<file path="src/rtl/multicycle_ctrl.sv">
`default_nettype none
// ============================================================================
//  Module   : multicycle_ctrl
//  Purpose  : Multi-cycle FSM controller for the shared MIPS datapath. Walks
//             one instruction at a time through FETCH/DECODE/execute/writeback
//             states, waits on the memory ready handshake and halts the core
//             if memory fails to answer within MEM_TIMEOUT cycles.
//  Ports    : clk, reset (sync, active-low)
//             OpCode/Funct  - instruction fields from the IR
//             Zero          - ALU zero flag (beq decision)
//             mem_ready     - memory completes the current access this cycle
//             PCEn..PCSource - datapath control strobes
//             instr_done    - pulse in the last state of an instruction
//             illegal       - pulse when DECODE sees an unsupported op
//             halted        - high while in HALT
//             state         - current state (debug)
//  Revision : 1.0  initial release
// ============================================================================
module multicycle_ctrl #(
    parameter int MEM_TIMEOUT = 16
) (
    input  logic       clk,
    input  logic       reset,
    input  logic [5:0] OpCode,
    input  logic [5:0] Funct,
    input  logic       Zero,
    input  logic       mem_ready,
    output logic       PCEn,
    output logic       IorD,
    output logic       IRWrite,
    output logic       MemRead,
    output logic       MemWrite,
    output logic [1:0] RegDest,
    output logic [1:0] MemtoReg,
    output logic       RegWrite,
    output logic       ALUSrcA,
    output logic [1:0] ALUSrcB,
    output logic [2:0] ALUOp,
    output logic       ExtOp,
    output logic [1:0] PCSource,
    output logic       instr_done,
    output logic       illegal,
    output logic       halted,
    output logic [3:0] state
);

    typedef enum logic [3:0] {
        S_FETCH  = 4'd0,
        S_DECODE = 4'd1,
        S_MEMADR = 4'd2,
        S_MEMRD  = 4'd3,
        S_MEMWB  = 4'd4,
        S_MEMWR  = 4'd5,
        S_EXEC_R = 4'd6,
        S_RWB    = 4'd7,
        S_EXEC_I = 4'd8,
        S_IWB    = 4'd9,
        S_BRANCH = 4'd10,
        S_JUMP   = 4'd11,
        S_HALT   = 4'd15
    } state_t;

    localparam logic [5:0] c_OP_RTYPE = 6'b000000;
    localparam logic [5:0] c_OP_ORI   = 6'b001101;
    localparam logic [5:0] c_OP_LUI   = 6'b001111;
    localparam logic [5:0] c_OP_LW    = 6'b100011;
    localparam logic [5:0] c_OP_SW    = 6'b101011;
    localparam logic [5:0] c_OP_BEQ   = 6'b000100;
    localparam logic [5:0] c_OP_J     = 6'b000010;
    localparam logic [5:0] c_OP_JAL   = 6'b000011;
    localparam logic [5:0] c_FN_ADDU  = 6'b100001;
    localparam logic [5:0] c_FN_SUBU  = 6'b100011;
    localparam logic [5:0] c_FN_JR    = 6'b001000;

    // Last count value before timing out: the MEM_TIMEOUT-th idle cycle halts.
    localparam logic [7:0] c_WAIT_LAST = 8'(MEM_TIMEOUT - 1);

    state_t     state_q, state_d;
    logic [7:0] wait_q, wait_d;

    logic w_addu, w_subu, w_jr, w_ori, w_lui, w_lw, w_sw, w_beq, w_j, w_jal;
    logic w_mem_wait_state;

    assign w_addu = (OpCode == c_OP_RTYPE) && (Funct == c_FN_ADDU);
    assign w_subu = (OpCode == c_OP_RTYPE) && (Funct == c_FN_SUBU);
    assign w_jr   = (OpCode == c_OP_RTYPE) && (Funct == c_FN_JR);
    assign w_ori  = (OpCode == c_OP_ORI);
    assign w_lui  = (OpCode == c_OP_LUI);
    assign w_lw   = (OpCode == c_OP_LW);
    assign w_sw   = (OpCode == c_OP_SW);
    assign w_beq  = (OpCode == c_OP_BEQ);
    assign w_j    = (OpCode == c_OP_J);
    assign w_jal  = (OpCode == c_OP_JAL);

    assign w_mem_wait_state = (state_q == S_FETCH) || (state_q == S_MEMRD) ||
                              (state_q == S_MEMWR);

    // Next state and wait counter
    always_comb begin
        state_d = state_q;
        wait_d  = 8'd0;
        case (state_q)
            S_FETCH:  state_d = S_DECODE;
            S_DECODE: begin
                if (w_addu || w_subu)          state_d = S_EXEC_R;
                else if (w_ori || w_lui)       state_d = S_EXEC_I;
                else if (w_lw || w_sw)         state_d = S_MEMADR;
                else if (w_beq)                state_d = S_BRANCH;
                else if (w_j || w_jal || w_jr) state_d = S_JUMP;
                else                           state_d = S_FETCH;
            end
            S_MEMADR: begin
                if (w_lw)      state_d = S_MEMRD;
                else if (w_sw) state_d = S_MEMWR;
                else           state_d = S_FETCH;
            end
            S_MEMRD:  state_d = S_MEMWB;
            S_MEMWR:  state_d = S_FETCH;
            S_EXEC_R: state_d = S_RWB;
            S_EXEC_I: state_d = S_IWB;
            S_HALT:   state_d = S_HALT;
            default:  state_d = S_FETCH;
        endcase

        // Memory states hold until ready; ready on the limit cycle still wins.
        if (w_mem_wait_state && !mem_ready) begin
            if (wait_q == c_WAIT_LAST) begin
                state_d = S_HALT;
            end else begin
                state_d = state_q;
                wait_d  = wait_q + 8'd1;
            end
        end
    end

    always_ff @(posedge clk) begin
        if (!reset) begin
            state_q <= S_FETCH;
            wait_q  <= 8'd0;
        end else begin
            state_q <= state_d;
            wait_q  <= wait_d;
        end
    end

    // Moore decode of the state register; everything is forced low in reset.
    always_comb begin
        PCEn       = 1'b0;
        IorD       = 1'b0;
        IRWrite    = 1'b0;
        MemRead    = 1'b0;
        MemWrite   = 1'b0;
        RegDest    = 2'b00;
        MemtoReg   = 2'b00;
        RegWrite   = 1'b0;
        ALUSrcA    = 1'b0;
        ALUSrcB    = 2'b00;
        ALUOp      = 3'b000;
        ExtOp      = 1'b0;
        PCSource   = 2'b00;
        instr_done = 1'b0;
        illegal    = 1'b0;
        halted     = 1'b0;
        if (reset) begin
            case (state_q)
                S_FETCH: begin
                    MemRead = 1'b1;
                    ALUSrcB = 2'b01;
                    IRWrite = mem_ready;
                    PCEn    = mem_ready;
                end
                S_DECODE: begin
                    // Precompute the branch target into ALUOut.
                    ALUSrcB = 2'b11;
                    ExtOp   = 1'b1;
                    illegal = !(w_addu || w_subu || w_ori || w_lui || w_lw ||
                                w_sw || w_beq || w_j || w_jal || w_jr);
                end
                S_MEMADR: begin
                    ALUSrcA = 1'b1;
                    ALUSrcB = 2'b10;
                    ExtOp   = 1'b1;
                end
                S_MEMRD: begin
                    MemRead = 1'b1;
                    IorD    = 1'b1;
                end
                S_MEMWB: begin
                    RegWrite   = 1'b1;
                    MemtoReg   = 2'b01;
                    instr_done = 1'b1;
                end
                S_MEMWR: begin
                    MemWrite   = 1'b1;
                    IorD       = 1'b1;
                    instr_done = mem_ready;
                end
                S_EXEC_R: begin
                    ALUSrcA = 1'b1;
                    ALUOp   = w_subu ? 3'b001 : 3'b000;
                end
                S_RWB: begin
                    RegWrite   = 1'b1;
                    RegDest    = 2'b01;
                    instr_done = 1'b1;
                end
                S_EXEC_I: begin
                    ALUSrcA = 1'b1;
                    ALUSrcB = 2'b10;
                    ALUOp   = w_lui ? 3'b011 : 3'b010;
                end
                S_IWB: begin
                    RegWrite   = 1'b1;
                    instr_done = 1'b1;
                end
                S_BRANCH: begin
                    ALUSrcA    = 1'b1;
                    ALUOp      = 3'b001;
                    PCSource   = 2'b01;
                    PCEn       = Zero;
                    instr_done = 1'b1;
                end
                S_JUMP: begin
                    PCEn       = 1'b1;
                    PCSource   = w_jr ? 2'b11 : 2'b10;
                    instr_done = 1'b1;
                    if (w_jal) begin
                        // Link address is the already-incremented PC.
                        RegWrite = 1'b1;
                        RegDest  = 2'b10;
                        MemtoReg = 2'b10;
                    end
                end
                S_HALT:  halted = 1'b1;
                default: ;
            endcase
        end
    end

    assign state = reset ? state_q : 4'd0;

endmodule
`default_nettype wire

</file>
<file path="config.mk">
export PLATFORM = ihp-sg13g2
export DESIGN_NAME = multicycle_ctrl
export DESIGN_NICKNAME = d
export VERILOG_FILES = /design/src/rtl/multicycle_ctrl.sv
export SDC_FILE = /design/constraint.sdc
export NUM_CORES = 1
export LEC_CHECK = 0
export BUFFER_PORTS_ARGS = -buffer_cell sg13g2_buf_4
export CAP_MARGIN = 0
export CORE_UTILIZATION = 50
export CTS_CLUSTER_SIZE = 5
export DETAILED_ROUTE_END_ITERATION = 8
export GPL_TIMING_DRIVEN = 1
export PLACE_DENSITY = 0.85
export SLEW_MARGIN = 5
export SYNTH_ARGS = -nofsm -noshare
export SYNTH_HDL_FRONTEND = slang
export SYNTH_SLANG_ARGS = --single-unit
</file>
<file path="constraint.sdc">
create_clock -name clk -period 1.3 [get_ports clk]
set_input_delay 0.26 -clock clk [delete_from_list [all_inputs] [get_ports clk]]
set_output_delay 0.26 -clock clk [all_outputs]
set_load 0.02 [all_outputs]
</file>
==> results of run 1 <==
==> worst paths after layout <==
path | end | slack [ns] | cells after the start
max | RegWrite | -0.04 | 7
min | wait_q[0] | 0.34 | 1
max reg2reg | wait_q[7] | 0.10 | 6
min reg2reg | wait_q[0] | 0.34 | 1
==> sequential cells by signal, summed over array words and instances (netlist names) <==
name     flops
wait_q       8
state_q      4
==> placed cells by master (no fill, tap or decap), types with 2 or more instances in the layout <==
cell      instances
nand3_1           6
o21ai_1          16
and3_1            2
nor3_1            3
nand3b_1          4
nor4_2            8
or2_1             3
nand2_2           5
buf_4            37
nand4_1           6
buf_8             6
a21o_1            3
nor2b_1           3
buf_1            31
inv_1             6
buf_2            13
nand2_1          10
nor2b_2           2
dfrbpq_1          8
nor2_1           20
nor2_2           12
xnor2_1           2
nor3_2            2
nand2b_1          5
dfrbpq_2          4
tiehi            12
a221oi_1          3
xor2_1            7
a21oi_1           9
and2_1            7
==> critical path, cell delays in order (launching register included) <==
cell,delay (ns)
dfrbpq_2,0.24
buf_1,0.11
nor2_2,0.10
nand2_1,0.09
a21oi_2,0.08
a21o_1,0.08
a21o_1,0.12
buf_8,0.09
==> through the flow <==
step                      hold slack, ns  setup TNS [ns]  worst slack [ns]
after floorplan                   0.2865               0           0.01016
after global placement            0.3052               0           0.03527
after detailed placement          0.3155               0          0.002041
after CTS                         0.3355        -0.03418          -0.01467
after global routing              0.3490         -0.6787           -0.1102
final                             0.3353        -0.07877          -0.03988
==> cell type report <==
cell class / count / area share [%]
multi-input cells: 144 / 46.28
repair buffers: 85 / 31.09
tie cells: 13 / 2.821
clock buffers: 3 / 0.8139
flip-flops and latches: 12 / 17.80
inverters: 7 / 1.194
==> metal layers <==
metal	global-route usage, %	wire, um	up-vias
Metal1	-	-	783
Metal2	23.30	3760	746
Metal3	9.119	2208	120
Metal4	0.04726	594	3
Metal5	0	16	-
==> kinds of logic (layout without fill, tap and decap cells) <==
kind of cell    count (synthesis)  in the layout  synth area share [%]
simple gates                  102            102                 43.66
compound gates                 32             32                 14.42
buf+inv                        19             95                 7.825
flops                          12             12                 26.69
xor+xnor                        9              9                 5.931
other cells                     2             13                0.6590
mux                             1              1                0.8237
==> repair_timing <==
action	in CTS	in global routing
gates resized for setup	10	35
hold buffers	0	0
pin swaps	1	11
setup endpoints to repair	11	14
setup buffers	3	12
==> power by group <==
part	internal, mW	total, mW	switching, mW
combinational	0.586	1.31	0.721
sequential	0.584	0.637	0.0529
clock	0.0463	0.122	0.0761
total	1.22	2.07	0.850
==> impl_metrics.toml, run 1 <==
[final_layout]
seq_area_um2 = 595.1
fillCellCount = 182
final_nets = 282
drive_above_1_share_pct = 35.23
final_design_area_no_fill_mm2 = 0.003344
fin_util_pct = 79.13
n_antenna_cell = 0
multi_input_area_mm2 = 0.001548
syn_to_final_growth_pct = 51.81
final_cells = 264

[logic_synthesis]
syn_avg_cell_area_um2 = 12.44
synth-seq-cells = 12
yosysWarnings = 1
synth_area_leader_cell = "dfrbpq_1"
synth_area_mm2 = 0.002203
yosysSeqAreaShare_pct = 26.69
synth-main-ff-cell = "dfrbpq_1"
synthTopCellsByCount = "24 x nor2_1, 16 x o21ai_1, 15 x nand2_1, 12 x dfrbpq_1, 10 x a21oi_1"
syn_inst = 177
yosysTopAreaCellShare_pct = 26.69
yosysUniqueCellTypes = 32
synth_area_leaders = "dfrbpq_1 27%, nor2_1 7.9%, o21ai_1 6.6%"
synth_most_common_cell = "nor2_1"

[detailed_routing]
dr.pass1.iters = 4
drc = 0
routed_wl_um = 6581
drt_iter0_markers = 246
wire_per_inst_um = 24.93
routed-via-count = 1652
via_per_inst = 6.258
antenna_left = 0

[placed_design]
hpwlAfterDp_um = 4640
io_buffers = 40
post-place-cells = 246
dpl_cell_area_mm2 = 0.002965
place.gp.congestion = 0.5239

[critical_path]
crit_fanout = 6
cp.arrival_ns = 1.08
cp.required_ns = 1.04
worstSetupPathType = "register to output port"
critPathCaptureType = "output port"
startpoint = "state_q[0]"
cp-start-kind = "register"
r2r_start = "state_q[0]"

[timing]
drv_fanout = 0
period_minus_slack_ns = 1.340
slew_viol_final = 0
hold_viol = 0
setup_slack_ns = -0.03988
worst_slew_pin_slew_ns = 0.2409
clock_skew_ns = 0.006195
fmax_ghz = 0.7463
slew_headroom_pct = 90.39
finalSetupViolCount = 4
fin_crit_sh_pct = 103.1
rsz0062_at_grt = "true"

[clock_network]
htreeDepth = 1
cts_tree = "built"
numCtsBuffers = 3
cts_root_buf = "buf_2"
clock_sinks = 12
clk_latency_ns = 0.17
clk_pin_slew_ns = 0.07
cts_buffer_depth = 2

[global_routing]
grt_max_degree = 9
antenna_found_initial = 0
grt_pass1_wl_um = 9014
grt_pass1_vias = 1413
grt_usage_pct = 7.593
gr-total-overflow = 0

[power_and_ir_drop]
p_per_area_mw_per_mm2 = 617.8
p_leak_nw = 82.30
power.total_mw = 2.066
peakVddDrop_mv = 8.222

[floorplan]
rows = 17
die_height_um = 101.4
core-area_mm2 = 0.004226
die_w_um = 101.4
num_io_pins = 42
num_tap_cells = 0
start_util_pct = 52.13
dieArea_mm2 = 0.01028

[status]
status = "complete, but fails checks"
violations = "negative setup slack"

[flow_run]
drv_cap = 0

[worst_hold_path]
hp-class = "register to register"
holdCritStartpoint = "wait_q[0]"
No activity file was read; power rests on OpenSTA's default activity.
==> run 2: changes to the inputs <==
ABC_AREA = 1   (was default)
PLACE_DENSITY = 0.87   (was 0.85)
SETUP_SLACK_MARGIN = 0.3   (was default)
==> impl_metrics.toml, run 2 <==
[logic_synthesis]
synth_compound_area_share_pct = 7.869
synth_mux_area_share_pct = 0
synth_area_mm2 = 0.001936
synth-main-ff-cell = "dfrbpq_1"
synth_comb_area_leader = "simple AND/OR/NAND/NOR gates"
synth_area_leaders = "dfrbpq_1 30%, nor2_1 16%, nand2_1 12%"
yosysWarnings = 1
syn_avg_cell_area_um2 = 10.94
synth_most_common_cell = "nor2_1"
synth-seq-cells = 12
yosysTopAreaCellShare_pct = 30.37
synthTopCellsByCount = "44 x nor2_1, 31 x nand2_1, 26 x inv_1, 12 x dfrbpq_1, 12 x nor3_1"
synthSimpleGateAreaFrac_pct = 48.46
yosysUniqueCellTypes = 26
synthXorXnorAreaFrac_pct = 0.7498
yosysSeqAreaShare_pct = 30.37
syn_inst = 177
synth_area_leader_cell = "dfrbpq_1"

[final_layout]
final_nets = 299
final_cell_mix = "29 x buf_1, 27 x buf_4, 23 x nor2_2, 22 x buf_2"
drive_above_1_share_pct = 47.87
syn_to_final_growth_pct = 78.26
top_register = "wait_q"
multi_input_area_mm2 = 0.001312
reg.largest.list = "wait_q: 8 flops, state_q: 4 flops"
n_antenna_cell = 0
seq_area_um2 = 595.1
fillCellCount = 82
final_common_cell = "buf_1"
largest_reg_flops = 8

[global_routing]
grt_max_degree = 9
grt_usage_pct = 9.487
grt_pass1_wl_um = 9784
antenna_found_initial = 0
grt_pass1_vias = 1420
gr-total-overflow = 0

[floorplan]
core-area_mm2 = 0.003745
num_io_pins = 42
start_util_pct = 51.70
die_w_um = 97.23
dieArea_mm2 = 0.009453
die_height_um = 97.23
rows = 16
num_tap_cells = 0

[clock_network]
numCtsBuffers = 3
clk_latency_ns = 0.19
clock_sinks = 12
cts_buffer_depth = 2
cts_root_buf = "buf_2"
htreeDepth = 1
cts_tree = "built"
clk_pin_slew_ns = 0.08

[timing]
setup_slack_ns = -0.1047
fin_crit_sh_pct = 108.1
fin_tns_setup_ns = -0.7377
period_minus_slack_ns = 1.405
slew_viol_final = 0
slew_headroom_pct = 91.34
rsz0062_at_grt = "true"
whs_ns = 0.3276
worst_slew_pin_slew_ns = 0.2172
fmax_ghz = 0.7119
finalSetupViolCount = 19
drv_fanout = 0
clock_skew_ns = 0.001368
hold_viol = 0

[status]
violations = "negative setup slack"
status = "complete, but fails checks"

[worst_hold_path]
hp-class = "register to register"

[detailed_routing]
wl_metal2_um = 3710
drc = 0
routed-via-count = 1790
routed_wl_um = 8100
drt_iter0_markers = 216
wl_metal3_um = 2729
dr.pass1.iters = 4
antenna_left = 0
via_per_inst = 6.348
wire_per_inst_um = 28.72
metal4WireLength_um = 1632

[critical_path]
worstSetupPathType = "register to output port"
critPathCaptureType = "output port"
cp.arrival_ns = 1.14
crit_fanout = 3
cp.required_ns = 1.04
cp-start-kind = "register"

[flow_run]
drv_cap = 0

[placed_design]
place.gp.congestion = 0.5294
io_buffers = 40
hpwlAfterDp_um = 3844

[power_and_ir_drop]
peakVddDrop_mv = 12.29
p_per_area_mw_per_mm2 = 675.8
power.total_mw = 2.332
p_leak_nw = 64.37
## run 2: worst paths after layout
check	from	endpoint	slack, ns	depth (start not counted)
min reg2reg	wait_q[0]	wait_q[0]	0.33	1
max reg2reg	state_q[0]	wait_q[7]	-0.02	12
min	wait_q[0]	wait_q[0]	0.33	1
max	state_q[3]	ALUSrcB[1]	-0.10	8
## run 2: worst max-delay path, cell delays in order (launching register included)
cell	delay [ns]
dfrbpq_2	0.24
inv_4	0.04
nor2_2	0.08
buf_2	0.12
nand2_2	0.10
buf_8	0.10
nor2_2	0.06
or2_1	0.12
buf_8	0.10
## run 2: kinds of logic (layout without fill, tap and decap cells)
group                     count (synthesis)  count (layout)
other                                     2              13
and+or+nand+nor                         115             115
AOI/OAI and AO/OA                        16              16
DFF                                      12              12
buffers and inverters                    31             125
xor gates and xnor gates                  1               1
## run 2: stage by stage
stage	utilization (%)	area, um^2	instances	worst slack [ns]
after floorplan	-	2087	188	0.1331
after global placement	70.35	2635	229	0.08932
after detailed placement	70.35	2635	229	0.02736
after CTS	85.32	3195	265	0.04910
after global routing	92.15	3451	282	-0.1613
final	92.15	3451	282	-0.1047
## run 2: cell type report
cell class,count,share of cell area [%]
Tie cell,13,2.734
Inverter,27,5.100
Multi-Input combinational cell,132,38.01
Clock buffer,4,0.9989
Timing Repair Buffer,94,35.91
Sequential cell,12,17.24
## run 2: routing by layer
metal   vias up  share of wire [%]  track usage, %
Metal1      753                  -               -
Metal5        -               0.33               0
Metal3      210                 34           11.36
Metal2      818                 46           28.53
Metal4        9                 20          0.5294
## run 2: what timing repair did
action                                  4_1_cts  5_1_grt
setup buffers                                32       17
resized for setup                            47       29
gates cloned                                  0        0
hold buffers                                  0        0
pin swaps                                    18       10
endpoints found under the setup margin       34       36
## run 2: power by group
group | switching [mW] | total [mW] | internal [mW]
combinational | 0.805 | 1.55 | 0.743
clock | 0.0921 | 0.147 | 0.0552
sequential | 0.0545 | 0.637 | 0.583
==> run 3: changes to the inputs <==
GPL_ROUTABILITY_DRIVEN = 0   (was default)
PLACE_DENSITY = default   (was 0.87)
PLACE_DENSITY_LB_ADDON = 0.1   (was default)
==> impl_metrics.toml, run 3 (synthesis results as in run 2) <==
[clock_network]
hold_buffers = 0
numCtsBuffers = 3
cts_root_buf = "buf_2"
cts_buffer_depth = 2
htreeDepth = 1
clk_pin_slew_ns = 0.07
clk_latency_ns = 0.18
cts_tree = "built"
clock_sinks = 12

[critical_path]
cp.arrival_ns = 1.21
cp.required_ns = 1.04
critPathCaptureType = "output port"
worstSetupPathType = "register to output port"
crit_fanout = 4
cp-start-kind = "register"

[detailed_routing]
wire_per_inst_um = 30.37
routed-via-count = 1793
via_per_inst = 6.162
dr.pass1.iters = 4
routed_wl_um = 8837
drt_iter0_markers = 242
drc = 0
antenna_left = 0

[global_routing]
grt_pass1_vias = 1478
grt_max_degree = 9
grt_usage_pct = 9.148
grt_pass1_wl_um = 9432
antenna_found_initial = 0
gr-total-overflow = 0

[final_layout]
final_common_cell = "buf_1"
syn_to_final_growth_pct = 85.85
multi_input_area_mm2 = 0.001354
reg.largest.list = "wait_q: 8 flops, state_q: 4 flops"
largest_reg_flops = 8
top_register = "wait_q"
seq_area_um2 = 596.9
drive_above_1_share_pct = 50.52
fillCellCount = 58
final_cell_mix = "37 x buf_1, 27 x nor2_2, 24 x buf_8, 23 x buf_2, 23 x buf_4"
n_antenna_cell = 0
final_nets = 308
final_cells = 291

[power_and_ir_drop]
p_leak_nw = 61.79
switching_share_pct = 39.77
p_sw_mw = 0.9518
seq_power_share_pct = 27.4
peakVddDrop_mv = 7.804
clkPwrFrac_pct = 5.7
internal_power_mw = 1.441
p_per_area_mw_per_mm2 = 665.1
p_comb_share_pct = 67.0

[timing]
rsz0062_at_grt = "true"
fmax_ghz = 0.6814
slew_headroom_pct = 90.57
fin_crit_sh_pct = 112.9
setup_slack_ns = -0.1675
slew_viol_final = 0
drv_fanout = 0
finalSetupViolCount = 15
hold_viol = 0
whs_ns = 0.2789
period_minus_slack_ns = 1.468
clock_skew_ns = 0.004760
worst_slew_pin_slew_ns = 0.2365

[placed_design]
post-place-cells = 229
io_buffers = 40
hpwlAfterDp_um = 3789

[status]
violations = "negative setup slack"
status = "complete, but fails checks"

[floorplan]
rows = 16
die_w_um = 97.23
dieArea_mm2 = 0.009453
start_util_pct = 51.70
num_io_pins = 42
num_tap_cells = 0
core-area_mm2 = 0.003745
die_height_um = 97.23

[flow_run]
drv_cap = 0

[worst_hold_path]
hp-class = "register to register"
==> run 3: cell count changes in the layout (fill, tap and decap cells not counted), moves of 2 or more <==
cell / before / now
buf_8: 20 / 24
buf_1: 29 / 37
nand2b_1: 5 / 3
nand2b_2: 1 / 3
nand2_2: 14 / 16
nor2_1: 21 / 17
nor2_2: 23 / 27
buf_4: 27 / 23
nand2_1: 21 / 19
==> run 3: final timing paths <==
check	start	endpoint	slack [ns]	cells after the start
max	state_q[3]	PCEn	-0.17	9
min	wait_q[0]	wait_q[0]	0.28	1
max reg2reg	state_q[3]	state_q[1]	-0.06	11
min reg2reg	wait_q[0]	wait_q[0]	0.28	1
==> run 3: power groups by stage <==
stage / Sequential [mW] / Clock, mW / Combinational [mW]
after floorplan: 0.625 / 0 / 0.563
after global placement: 0.655 / 0 / 0.791
after detailed placement: 0.658 / 0 / 0.805
after CTS: 0.647 / 0.133 / 1.19
after global routing: 0.659 / 0.148 / 1.69
final: 0.655 / 0.135 / 1.60
==> run 3: final cells by class <==
class                   count  area share (%)
multi-input cells         132           37.62
repair buffers            103           37.32
flip-flops and latches     12           16.59
inverters                  27           4.892
tie cells                  13           2.622
clock buffers               4          0.9581
==> run 3: timing repair <==
item,in CTS,in global routing
setup buffers,36,22
pin swaps,23,13
gates resized for setup,55,40
endpoints found under the setup margin,33,34
cloned,0,0
==> run 3: worst max-delay path, cell delays in order, from the launching register on <==
cell and delay [ns]:
dfrbpq_2 0.25, inv_4 0.04, nor2_2 0.09, inv_2 0.04, nor2_2 0.08, buf_2 0.11, buf_2 0.09, o21ai_1 0.09
nand2b_1 0.13, buf_8 0.11
==> run 3: metrics by stage <==
stage                     setup TNS, ns  utilization [%]  setup WS (ns)  cell area, um^2  total power, mW
final                           -0.6529            96.08        -0.1675             3598            2.393
after global routing             -1.790            96.08        -0.2331             3598            2.499
after CTS                             0            86.77        0.06931             3250            1.975
after detailed placement              0            70.35        0.01126             2635            1.463
after global placement                0            70.35        0.07528             2635            1.447
after floorplan                       0                -         0.1331             2087            1.188
==> run 3: metal layers <==
layer | vias up | wire [um] | track usage, %
Metal3 | 216 | 3066 | 11.75
Metal4 | 4 | 1852 | 1.641
Metal1 | 770 | - | -
Metal2 | 803 | 3875 | 25.30
Metal5 | - | 42 | 0
